<file path="config.mk">
export PLATFORM = asap7
export DESIGN_NAME = dem_vq6_seq
export DESIGN_NICKNAME = d
export VERILOG_FILES = /design/src/rtl/dem_pkg.sv /design/src/rtl/max6_vq.sv /design/src/rtl/dem_vq6_seq.sv
export SDC_FILE = /design/constraint.sdc
export NUM_CORES = 1
export LEC_CHECK = 0
export ABC_CLOCK_PERIOD_IN_PS = 1230
export BUFFER_PORTS_ARGS = -buffer_cell BUFx4_ASAP7_75t_R
export CORE_MARGIN = 1
export CORE_UTILIZATION = 53
export CORNER = BC
export DETAILED_ROUTE_END_ITERATION = 10
export PLACE_DENSITY = 0.78
export SYNTH_ARGS = -nofsm -noshare
export SYNTH_HDL_FRONTEND = slang
export SYNTH_SLANG_ARGS = --single-unit
</file>
<file path="constraint.sdc">
# times in ps, capacitances in fF
create_clock -name clk -period 1230 [get_ports clk]
set_input_delay 61.5 -clock clk [delete_from_list [all_inputs] [get_ports clk]]
set_output_delay 61.5 -clock clk [all_outputs]
set_load 2 [all_outputs]
</file>
<file path="src/rtl/dem_pkg.sv">
// Shared constants, state encoding and code saturation for the DEM vector quantizer.
package dem_pkg;

  localparam int N_ELEM = 6;
  localparam int W_SFM  = 6;
  localparam logic [2:0] MAX_CODE = 3'd6;

  typedef enum logic [1:0] {
    IDLE   = 2'd0,
    SEARCH = 2'd1,
    DONE   = 2'd2
  } state_t;

  function automatic logic [2:0] sat_code(input logic [2:0] c);
    return (c > MAX_CODE) ? MAX_CODE : c;
  endfunction

endpackage

</file>
<file path="src/rtl/max6_vq.sv">
// Combinational argmax over six unmasked shaping values; one-hot result, lowest index wins ties.
module max6_vq
  import dem_pkg::*;
(
  input  logic [N_ELEM-1:0][W_SFM-1:0] i_val,
  input  logic [N_ELEM-1:0]            i_mask,
  output logic [N_ELEM-1:0]            o_win
);

  logic             w_found;
  logic [W_SFM-1:0] w_best;

  // Strict '>' keeps the earlier (lower) index on equal values.
  always_comb begin
    w_found = 1'b0;
    w_best  = '0;
    o_win   = '0;
    for (int i = 0; i < N_ELEM; i++) begin
      if (!i_mask[i] && (!w_found || (i_val[i] > w_best))) begin
        w_found  = 1'b1;
        w_best   = i_val[i];
        o_win    = '0;
        o_win[i] = 1'b1;
      end
    end
  end

endmodule

</file>
<file path="src/rtl/dem_vq6_seq.sv">
// Sequential 6-element DEM vector quantizer: one element selected per clk until sat(code) are on.
//
// state  | meaning
// IDLE   | waiting for a sample, in_ready high
// SEARCH | selecting one element per edge, in_ready low
// DONE   | sv just updated, sv_valid high, may accept the next sample
module dem_vq6_seq
  import dem_pkg::*;
(
  input  logic               clk,
  input  logic               rstn,
  input  logic [2:0]         i_code,
  input  logic               i_in_valid,
  output logic               o_in_ready,
  input  logic [W_SFM-1:0]   i_sfm0,
  input  logic [W_SFM-1:0]   i_sfm1,
  input  logic [W_SFM-1:0]   i_sfm2,
  input  logic [W_SFM-1:0]   i_sfm3,
  input  logic [W_SFM-1:0]   i_sfm4,
  input  logic [W_SFM-1:0]   i_sfm5,
  output logic [N_ELEM-1:0]  o_sv,
  output logic               o_sv_valid
);

  state_t                      r_state;
  state_t                      w_next;
  logic [N_ELEM-1:0][W_SFM-1:0] r_sfm;
  logic [N_ELEM-1:0]           r_mask;
  logic [2:0]                  r_cnt;
  logic [N_ELEM-1:0]           r_sv;
  logic                        r_sv_valid;
  logic [N_ELEM-1:0]           w_win;
  logic                        w_accept;
  logic                        w_in_ready;

  max6_vq u_max6_vq (
    .i_val  (r_sfm),
    .i_mask (r_mask),
    .o_win  (w_win)
  );

  assign w_accept = i_in_valid && w_in_ready;

  always_ff @(posedge clk) begin
    if (!rstn) r_state <= IDLE;
    else       r_state <= w_next;
  end

  // cnt of 1 means the selection made on this edge is the last one.
  always_comb begin
    w_next = r_state;
    case (r_state)
      IDLE:    if (w_accept) w_next = SEARCH;
      SEARCH:  if (r_cnt <= 3'd1) w_next = DONE;
      DONE:    w_next = w_accept ? SEARCH : IDLE;
      default: w_next = IDLE;
    endcase
  end

  always_comb begin
    w_in_ready = (r_state == IDLE) || (r_state == DONE);
  end

  always_ff @(posedge clk) begin
    if (!rstn) begin
      r_sfm      <= '0;
      r_mask     <= '0;
      r_cnt      <= '0;
      r_sv       <= '0;
      r_sv_valid <= 1'b0;
    end else begin
      r_sv_valid <= 1'b0;
      if (w_accept) begin
        r_sfm  <= {i_sfm5, i_sfm4, i_sfm3, i_sfm2, i_sfm1, i_sfm0};
        r_cnt  <= sat_code(i_code);
        r_mask <= '0;
      end else if (r_state == SEARCH) begin
        if (r_cnt != 3'd0) begin
          r_mask <= r_mask | w_win;
          r_cnt  <= r_cnt - 3'd1;
        end
        if (r_cnt <= 3'd1) begin
          r_sv       <= (r_cnt != 3'd0) ? (r_mask | w_win) : r_mask;
          r_sv_valid <= 1'b1;
        end
      end
    end
  end

  assign o_in_ready = w_in_ready;
  assign o_sv       = r_sv;
  assign o_sv_valid = r_sv_valid;

endmodule
</file>
==> results by group, run 1 <==
Run status
  – Status: complete, no violations

Worst setup path
  – Crit path to: r_mask[1]
  – Critical path peak fanout: 21
  – RR Endpoint: r_mask[1]
  – CP Class: reg2reg
  – Worst path required time: 1263 ps
  – Crit path launch type: flop
  – RR Startpoint: r_mask[0]
  – Critical path arrival: 802 ps
  – Endpoint type of the worst setup path: flop
  – Worst R2R Setup Slack: 461 ps
  – R2R depth: 20
  – Crit. Startpoint: r_mask[0]

Placed design
  – GPL Wtd Cong: 0.594
  – Placed cell area: 58.1 µm²
  – DP Cell Count: 526
  – Pre-CTS setup slack: 479 ps
  – Post-DP HPWL: 805 µm
  – PortBufs: 49

Power and ir drop
  – Total power: 0.319 mW
  – VDD IR max: 2210 µV
  – Clk pwr share: 0.105
  – Comb power frac: 0.637
  – Flop pwr share: 0.258
  – Pwr dens: 5410 nW/µm²
  – Switching Share: 0.428
  – Pint: 0.183 mW
  – NetSw: 0.137 mW
  – Lkg Pwr: 35.8 nW

STA
  – Worst setup margin: 461 ps
  – Fmax: 1300 MHz
  – Unrepaired setup endpoints after global routing: false
  – Final Setup Violations: 0
  – Worst clock skew: 5.02 ps
  – Worst hold slack: 37.5 ps
  – Worst-Margin Slew: 298 ps
  – Worst slew margin: 0.0696
  – Max Slew Vio Count: 0
  – TNS Setup: 0 ps
  – Crit path time final: 769 ps
  – Final-report hold violation count: 0
  – Fin crit share: 0.625

Floorplanning
  – IO Count: 50
  – Die area: 145 µm²
  – Initial Util: 0.551
  – Die Y-Extent: 12.0 µm
  – Die Wd: 12.0 µm
  – Row count: 36
  – Core Region: 97.1 µm²

Synthesis
  – Syn nets: 477
  – YS warnings: 1
  – Seq/Total Area, Yosys: 0.294
  – Post-Syn Area per Cell: 0.123 µm²
  – Cells after Synth: 435
  – Post-Synthesis Cell Area: 53.5 µm²
  – Register bit total from synthesis: 54
  – FFs w/ async S/R, synth: 0
  – Ys flop type: DFFHQNx1
  – Netlist cell types: 38

Final layout
  – Storage cell area: 15.7 µm²
  – Ant. Diodes: 0
  – Post-route cell area: 59.0 µm²
  – Multi-input gate area: 33.4 µm²
  – Share of cells above drive strength 1: 0.390
  – Final-layout fill cell count: 532
  – Final core utilization: 0.608
  – Area grow syn2layout: 10.3%
  – NumNets Final: 503
  – Finished Layout Cells: 534

Detailed routing
  – M3 wire length: 480 µm
  – DR WL/cell: 1.99 µm
  – Starting DRT DRC Count: 140
  – Vias per cell: 7.77
  – DR pass1 iterations: 4
  – DR DRC count: 0
  – Final ANT Viol Nets: 0
  – DR vias: 4149
  – M4 WL: 117 µm
  – Wire length on M2: 431 µm
  – Final wirelength: 1060 µm

Clock tree
  – Register clock-pin slew on the reported worst setup and hold paths: 41 ps
  – Clk Latency, worst-skew pair: 45 ps
  – Post-CTS Resized: 0
  – Clk root buf: BUFx2
  – CTS max path bufs: 2
  – TritonCTS clock tree: done
  – # clock sinks: 54
  – Post-CTS Setup Bufs: 0
  – H-tree levels: 2
  – CTS Buf Count: 5
  – # hold bufs at CTS: 0

Run
  – Max_cap viols: 0

Min path
  – Class of the worst hold path: in2reg
  – Min-Delay Startpoint: i_sfm1[0]

Global route
  – Vias in the first global route: 3774
  – Grt ovf: 0
  – First-pass GRT wire length: 1800 µm
  – GRT Util Overall: 0.0912
  – Largest net degree at the start of global routing: 81
## sequential cells by signal, indices dropped and copies added, names as in the netlist
signal      flops
o_sv            6
o_sv_valid      1
r_cnt           3
r_mask          6
r_sfm          36
r_state         2
## layout by cell type (no fill, tap or decap), drive strengths merged, types with 2 or more instances in the layout
master / synthesis / final
AND2: 22 / 22
AND3: 9 / 9
AND4: 6 / 6
AO21: 26 / 26
AO211: 2 / 2
AO22: 4 / 4
AO221: 16 / 16
AOI21: 11 / 11
AOI22: 3 / 3
AOI221: 4 / 4
BUF: 30 / 55
DFFHQN: 54 / 54
INV: 41 / 42
MAJ: 9 / 9
NAND2: 60 / 60
NAND3: 2 / 2
NOR2: 9 / 9
OA21: 11 / 11
OA211: 54 / 54
OA22: 3 / 3
OAI21: 12 / 12
OAI22: 6 / 6
OR2: 12 / 12
OR3: 18 / 18
OR4: 2 / 2
## worst max-delay path, cell delays in order (launching register included)
cell,delay (ps)
DFFHQNx1,77
OA211x2,48
AOI21x1,16
NAND2x1,29
NAND2x1,33
OA22x2,30
AND2x2,17
AOI221x1,62
OR3x1,34
OA211x2,27
OA211x2,34
OAI21x1,60
AO211x2,35
AO32x1,37
AOI22x1,33
OA211x2,34
OA22x2,20
OA211x2,27
OR4x1,34
AO221x1,43
OAI22x1,16
## cell usage after synthesis (2+ instances only)
| master | number | area (µm²) |
|---|---|---|
| NAND2x1 | 60 | 5.25 |
| DFFHQNx1 | 54 | 15.7 |
| OA211x2 | 54 | 6.30 |
| INVx1 | 39 | 1.71 |
| AO21x1 | 25 | 2.19 |
| BUFx2 | 23 | 1.68 |
| AND2x2 | 22 | 1.92 |
| OR3x1 | 18 | 1.57 |
| AO221x1 | 16 | 2.33 |
| OAI21x1 | 12 | 1.40 |
| OR2x2 | 12 | 1.05 |
| AOI21x1 | 11 | 1.28 |
| OA21x2 | 11 | 1.12 |
| AND3x1 | 9 | 0.787 |
| MAJx2 | 9 | 1.18 |
| NOR2x1 | 9 | 0.787 |
| AND4x1 | 6 | 0.612 |
| OAI22x1 | 6 | 0.875 |
| BUFx6f | 5 | 0.729 |
| AO22x1 | 4 | 0.525 |
| AOI221x1 | 4 | 0.816 |
| AOI22x1 | 3 | 0.437 |
| OA22x2 | 3 | 0.437 |
| AO211x2 | 2 | 0.467 |
| BUFx3 | 2 | 0.175 |
| INVx2 | 2 | 0.117 |
| NAND3x1 | 2 | 0.321 |
| OR4x1 | 2 | 0.204 |
## how the worst min path moves through the flow
stage	depth (start not counted)	to
after floorplan	1	r_mask[3]
after global placement	1	r_mask[3]
after detailed placement	1	r_mask[3]
after CTS	2	r_sfm[33]
after global routing	2	r_sfm[32]
final	2	r_sfm[6]
## logic make-up (layout without fill, tap and decap cells)
group                    Yosys count  in the layout  synth area share
AO/OA/AOI/OAI                    157            157             0.357
XOR/XNOR                           2              2           0.00599
adder cells (fa/ha/maj)            9              9            0.0221
buffers and inverters             71             98            0.0823
flip-flops                        54             54             0.294
AND/OR/NAND/NOR                  142            142             0.239
## layer usage
metal	GRT usage	vias up	share of wire
M1	-	1624	-
M2	0.229	2193	0.41
M3	0.167	285	0.45
M4	0.0269	47	0.11
M5	0.0238	0	0.032
M6	0	0	0
M7	0	-	0
## power by group through the flow
stage / clock network (mW) / logic, mW / registers [mW]
6_report: 0.0337 / 0.203 / 0.0823
5_1_grt: 0.0359 / 0.212 / 0.0829
4_1_cts: 0.0342 / 0.202 / 0.0822
3_5_place_dp: 0 / 0.201 / 0.0845
3_3_place_gp: 0 / 0.199 / 0.0845
2_1_floorplan: 0 / 0.195 / 0.0817
## layout make-up
| type | instances | area share |
|---|---|---|
| Clock inverter | 2 | 0.00790 |
| Inverter | 41 | 0.0309 |
| Multi-Input combinational cell | 310 | 0.566 |
| Clock buffer | 6 | 0.00815 |
| Timing Repair Buffer | 49 | 0.0847 |
| Sequential cell | 54 | 0.267 |
| Tap cell | 72 | 0.0356 |
(Power assumes the default switching activity.)
==> run 2: changes to the inputs <==
ABC_AREA = 1   (was default)
ABC_CLOCK_PERIOD_IN_PS = 680   (was 1230)
PLACE_DENSITY = 0.8   (was 0.78)
clock period = 680 ps   (was 1230 ps; I/O delays follow)
==> run 2 against run 1 <==
Effect of this change:
- sequential power grew 76%
- maximum frequency grew 19%
- power is 95% higher
- clock power is 97% higher
- critical path type unchanged
- setup slack got worse by 430 ps
- register-to-register slack worse by 430 ps
- wire length rose by 22%
- critical endpoint is now r_mask[4]
- core utilization decreased by 2.2 points
- non-clock buffer count is 7 higher
- largest cell class unchanged
==> results by group, run 2 <==
Run status
  – Status: complete, no violations

STA
  – Final Setup Violations: 0
  – Crit path time final: 647 ps
  – Fin crit share: 0.951
  – Fmax: 1550 MHz
  – TNS Setup: 0 ps
  – Worst hold slack: 4.18 ps
  – Unrepaired setup endpoints after global routing: false
  – Max Slew Vio Count: 0
  – Worst clock skew: 3.03 ps
  – Worst-Margin Slew: 236 ps
  – Worst slew margin: 0.263
  – Worst setup margin: 33.2 ps
  – Final-report hold violation count: 0

Detailed routing
  – M4 WL: 87 µm
  – Vias per cell: 6.87
  – DR vias: 4937
  – DR pass1 iterations: 4
  – Final wirelength: 1300 µm
  – Wire length on M2: 475 µm
  – Final ANT Viol Nets: 0
  – M3 wire length: 709 µm
  – Starting DRT DRC Count: 90
  – Top Layer Used: M5
  – DR DRC count: 0
  – DR WL/cell: 1.81 µm

Power and ir drop
  – Total power: 0.623 mW
  – VDD IR max: 2570 µV
  – Pwr dens: 8230 nW/µm²
  – Lkg Pwr: 44.5 nW

Min path
  – Worst Hold Endpoint: r_sfm[22]
  – WHS Path Cells: 3
  – Class of the worst hold path: in2reg
  – Min-Delay Startpoint: i_sfm3[4]

Global route
  – First-pass GRT wire length: 2200 µm
  – Grt ovf: 0
  – Vias in the first global route: 4963
  – GRT Util Overall: 0.0929
  – Largest net degree at the start of global routing: 45

Synthesis
  – Syn nets: 648
  – Count leader, synth: INVx1
  – Synth area leader: DFFHQNx1
  – Top cells by area, synth: DFFHQNx1 23%, AOI21x1 14%, OA21x2 11%, OAI21x1 10%, NAND2x1 7.4%
  – Top-area cell type share of the netlist area: 0.226
  – YS warnings: 1
  – Cells after Synth: 606
  – Seq/Total Area, Yosys: 0.226
  – Netlist cell types: 23
  – FFs w/ async S/R, synth: 0
  – Ys flop type: DFFHQNx1
  – Post-Syn Area per Cell: 0.115 µm²
  – Register bit total from synthesis: 54
  – Post-synth top cells: 86 x INVx1, 83 x AOI21x1, 74 x OA21x2
  – Post-Synthesis Cell Area: 69.5 µm²

Worst setup path
  – Critical path arrival: 694 ps
  – Worst R2R Setup Slack: 33 ps
  – RR Endpoint: r_mask[4]
  – Critical path peak fanout: 14
  – CP dominant cell by count: NAND2x1
  – Endpoint type of the worst setup path: flop
  – Crit path launch type: flop
  – Worst path required time: 727 ps
  – CP Class: reg2reg
  – Crit path largest cell delay: 66 ps
  – CP max stage cell: DFFHQNx2
  – Crit. Startpoint: r_mask[0]
  – R2R depth: 34
  – RR Startpoint: r_mask[0]

Final layout
  – NumNets Final: 676
  – Ant. Diodes: 0
  – Post-route cell area: 75.7 µm²
  – Most frequent cells in the layout: 86 x INVx1, 83 x AOI21x1, 74 x OA21x2, 62 x OAI21x1, 59 x NAND2x1
  – Share of cells above drive strength 1: 0.255
  – Largest register FFs: 36
  – Area grow syn2layout: 8.85%
  – Most flops, register: r_sfm
  – Commonest non-fill, non-tap cell in the layout: INVx1

Run
  – Max_cap viols: 0

Floorplanning
  – Die Wd: 13.5 µm
  – Initial Util: 0.538
  – Core Region: 129 µm²
  – Die area: 181 µm²
  – Die Y-Extent: 13.5 µm
  – Row count: 42
  – IO Count: 50

Placed design
  – PortBufs: 49
  – Placed cell area: 74.7 µm²
  – Post-DP HPWL: 1040 µm
  – GPL Wtd Cong: 0.566
  – Pre-CTS setup slack: 24.3 ps

Clock tree
  – CTS max path bufs: 2
  – Clk Latency, worst-skew pair: 47 ps
  – # clock sinks: 54
  – Clk root buf: BUFx4
  – Register clock-pin slew on the reported worst setup and hold paths: 24 ps
  – TritonCTS clock tree: done
  – H-tree levels: 2
  – CTS Buf Count: 5
  – # hold bufs at CTS: 0
-- run 2: changes by cell type after synthesis, sizes merged, moves of 46 or more --
| cell | change |
|---|---|
| AOI21 | +72 |
| OA211 | -50 |
| OA21 | +63 |
| OAI21 | +50 |
| INV | +46 |
| NOR2 | +49 |
-- run 2: how the worst max path moves through the flow --
stage	end	slack, ps
after floorplan	o_sv[1]	89
after global placement	r_mask[4]	38
after detailed placement	r_mask[4]	24
after CTS	o_sv[4]	27
after global routing	r_mask[4]	8
final	r_mask[4]	33
-- run 2: metrics by stage --
step	util	instances
after CTS	0.586	719
after global routing	0.586	719
final	0.586	719
after floorplan	-	606
after detailed placement	0.578	711
after global placement	0.578	711
-- run 2: what timing repair did --
item	in CTS	in global routing
resized for setup	0	1
endpoints found under the hold margin	0	0
setup buffers	0	0
setup endpoints to repair	0	6
-- run 2: report_power, final --
group / internal, mW / leakage (nW) / switching, mW / total [mW]
clock: 0.0215 / 0.605 / 0.0449 / 0.0664
combinational: 0.143 / 35.1 / 0.269 / 0.411
sequential: 0.132 / 8.77 / 0.0136 / 0.145
total: 0.296 / 44.5 / 0.327 / 0.623
-- run 2: worst max-delay path: cells and delay by family, from the launching register on --
| family | cells | cell delay (ps) |
|---|---|---|
| simple gates | 16 | 246 |
| compound gates | 13 | 205 |
| buf+inv | 5 | 116 |
| flops | 1 | 66 |
-- run 2: logic make-up after synthesis --
logic type      count (synthesis)  synth area share
simple gates                  188             0.291
buf+inv                       122            0.0979
compound gates                242             0.384
flops                          54             0.226
-- run 2: per-layer routing --
metal  GRT usage  vias to the layer above
M7             0                        -
M3         0.210                      193
M5        0.0158                        0
M4        0.0286                       30
M6             0                        0
M1             -                     2055
M2         0.191                     2659
-- run 2: final cells by class --
cell class,instances,area [µm²]
multi-input combinational,430,47.0
sequential,54,15.8
inverter,87,3.88
fill,718,53.5
tap,84,2.45
clock buffer,5,0.510
timing repair buffer,56,5.61
clock inverter,3,0.496
==> run 3: changes to the inputs <==
SYNTH_HIERARCHICAL = 1   (was default)
SYNTH_MINIMUM_KEEP_SIZE = 0   (was default)
==> run 3 against run 2 <==
Effect of this change:
- sequential share of layout area fell by 0.47 points
- area after synthesis rose by 1.6%
- sequential cell count did not move
- combinational power fell by 2%
- clock power fell by 0.6%
- global-route usage fell by 0.48 points
- register-to-register slack got worse by 2 ps
- synthesized cell count rose by 2.0%
- via count fell by 0.49%
- non-clock buffer count rose by 7
==> results by group, run 3 <==
Run status
  – Status: complete, no violations

Synthesis
  – Netlist cell types: 28
  – Top cells by area, synth: DFFHQNx1 22%, AOI21x1 12%, OA21x2 11%, OAI21x1 11%, INVx1 7.5%
  – Syn nets: 660
  – Post-Synthesis Cell Area: 70.6 µm²
  – Top-area cell type share of the netlist area: 0.223
  – Register bit total from synthesis: 54
  – Seq/Total Area, Yosys: 0.223
  – Post-synth top cells: 121 x INVx1, 77 x OA21x2, 75 x AOI21x1
  – Synth area leader: DFFHQNx1
  – Cells after Synth: 618
  – Ys flop type: DFFHQNx1
  – YS warnings: 33
  – Count leader, synth: INVx1
  – Post-Syn Area per Cell: 0.114 µm²
  – FFs w/ async S/R, synth: 0

Power and ir drop
  – Pwr dens: 7800 nW/µm²
  – Lkg Pwr: 45.6 nW
  – Total power: 0.604 mW
  – VDD IR max: 2450 µV

Placed design
  – PortBufs: 49
  – GPL Wtd Cong: 0.554
  – Post-DP HPWL: 987 µm
  – Pre-CTS setup slack: 28.0 ps

Worst setup path
  – Critical path arrival: 686 ps
  – Critical path depth: 38
  – RR Endpoint: r_mask[5]
  – Critical path peak fanout: 17
  – R2R depth: 38
  – CP dominant cell by count: AOI21x1
  – Worst path required time: 716 ps
  – CP max stage cell: DFFHQNx1
  – Family with the most delay on the worst path: compound AO/OA/AOI/OAI gates
  – Worst R2R Setup Slack: 31 ps
  – Crit. Startpoint: r_mask[0]
  – Crit path launch type: flop
  – RR Startpoint: r_mask[0]
  – CP Class: reg2reg
  – Crit path to: r_mask[5]
  – CP bufs+invs: 8
  – Crit path largest cell delay: 43 ps
  – Endpoint type of the worst setup path: flop

Clock tree
  – # hold bufs at CTS: 0
  – H-tree levels: 2
  – # clock sinks: 54
  – TritonCTS clock tree: done
  – Clk Latency, worst-skew pair: 47 ps
  – CTS Buf Count: 5
  – Clk root buf: BUFx4
  – CTS max path bufs: 2
  – Register clock-pin slew on the reported worst setup and hold paths: 25 ps

STA
  – Worst slew margin: 0.591
  – Worst-Margin Slew: 131 ps
  – Fin crit share: 0.955
  – Final-report hold violation count: 0
  – Fmax: 1540 MHz
  – Max Slew Vio Count: 0
  – TNS Setup: 0 ps
  – Crit path time final: 649 ps
  – Worst clock skew: 3.93 ps
  – Worst setup margin: 30.7 ps
  – Final Setup Violations: 0

Floorplanning
  – Die Wd: 13.5 µm
  – IO Count: 50
  – Die Y-Extent: 13.5 µm
  – Row count: 42
  – Initial Util: 0.541
  – Die area: 183 µm²
  – Core Region: 130 µm²

Detailed routing
  – DR WL/cell: 1.64 µm
  – DR vias: 4913
  – Vias per cell: 6.60
  – DR pass1 iterations: 2
  – DR DRC count: 0
  – Final ANT Viol Nets: 0
  – Starting DRT DRC Count: 64
  – Final wirelength: 1220 µm

Min path
  – WHS Path Cells: 3
  – Class of the worst hold path: in2reg

Final layout
  – NumNets Final: 701
  – Largest register FFs: 36
  – Share of cells above drive strength 1: 0.288
  – Commonest non-fill, non-tap cell in the layout: INVx1
  – Area grow syn2layout: 9.56%
  – Most flops, register: r_sfm
  – Ant. Diodes: 0
  – Most frequent cells in the layout: 121 x INVx1, 77 x OA21x2, 75 x AOI21x1, 64 x OAI21x1

Global route
  – First-pass GRT wire length: 2110 µm
  – GRT Util Overall: 0.0880
  – Largest net degree at the start of global routing: 48
  – Vias in the first global route: 4835
  – Grt ovf: 0

Run
  – Max_cap viols: 0
[run 3: cell count changes after synthesis, sizes merged, moves of 3 or more]
cell    change
AO21       -13
BUF         -6
AOI21       -8
INV        +47
NOR2        -7
OA21        +3
OA211       -4
AOI211      +5
AND3        -4
AND2        -8
NAND3       -5
NAND2       +4
[run 3: per-stage QoR]
stage                     utilization  cell area [µm²]  hold slack (ps)  std cells
after CTS                       0.587             76.6             14.3        736
after floorplan                     -             70.6             39.0        618
final                           0.593             77.4             14.6        744
after detailed placement        0.580             75.6             40.5        728
after global routing            0.593             77.4             12.4        744
after global placement          0.580             75.6             40.2        728
[run 3: cell type report]
cell class                      count  area, µm²
Tap cell                           84       2.45
Timing Repair Buffer               63       6.34
Clock inverter                      3      0.496
Fill cell                         677       53.1
Multi-Input combinational cell    401       45.7
Inverter                          134       6.09
Clock buffer                        5      0.510
Sequential cell                    54       15.7
[run 3: worst min path at each step]
stage	to	slack, ps	start
global placement	r_mask[5]	40	r_mask[5]
finish	r_sfm[32]	15	i_sfm5[2]
global route	r_sfm[5]	12	i_sfm0[5]
CTS	r_sfm[33]	14	i_sfm5[3]
detailed placement	r_mask[4]	40	r_mask[4]
floorplan	r_mask[5]	39	r_mask[5]
[run 3: report_power, final]
group | switching [mW] | leakage (nW) | internal (mW)
Combinational | 0.259 | 36.2 | 0.143
Clock | 0.0446 | 0.605 | 0.0215
Sequential | 0.00437 | 8.72 | 0.131
[run 3: tightest hold or removal path, cell delays in order]
cell and delay (ps):
BUFx4 15, OA21x2 16, OA21x2 11
[run 3: timing repair]
| action | in CTS | in global routing |
|---|---|---|
| setup buffers | 0 | 8 |
| gates resized for setup | 0 | 0 |
| endpoints found under the setup margin | 0 | 10 |
[run 3: routing by layer]
| metal | track usage | routed length [µm] |
|---|---|---|
| M6 | 0 | 0 |
| M7 | 0 | 0 |
| M2 | 0.193 | 492 |
| M5 | 0.0226 | 32 |
| M4 | 0.0254 | 76 |
| M3 | 0.185 | 617 |
[run 3: cell families after synthesis]
kind of cell	share of synthesized area
AO/OA/AOI/OAI	0.361
AND/OR/NAND/NOR	0.281
buffers and inverters	0.129
flip-flops	0.223
XOR/XNOR	0.00454
adder cells (fa/ha/maj)	0.00186
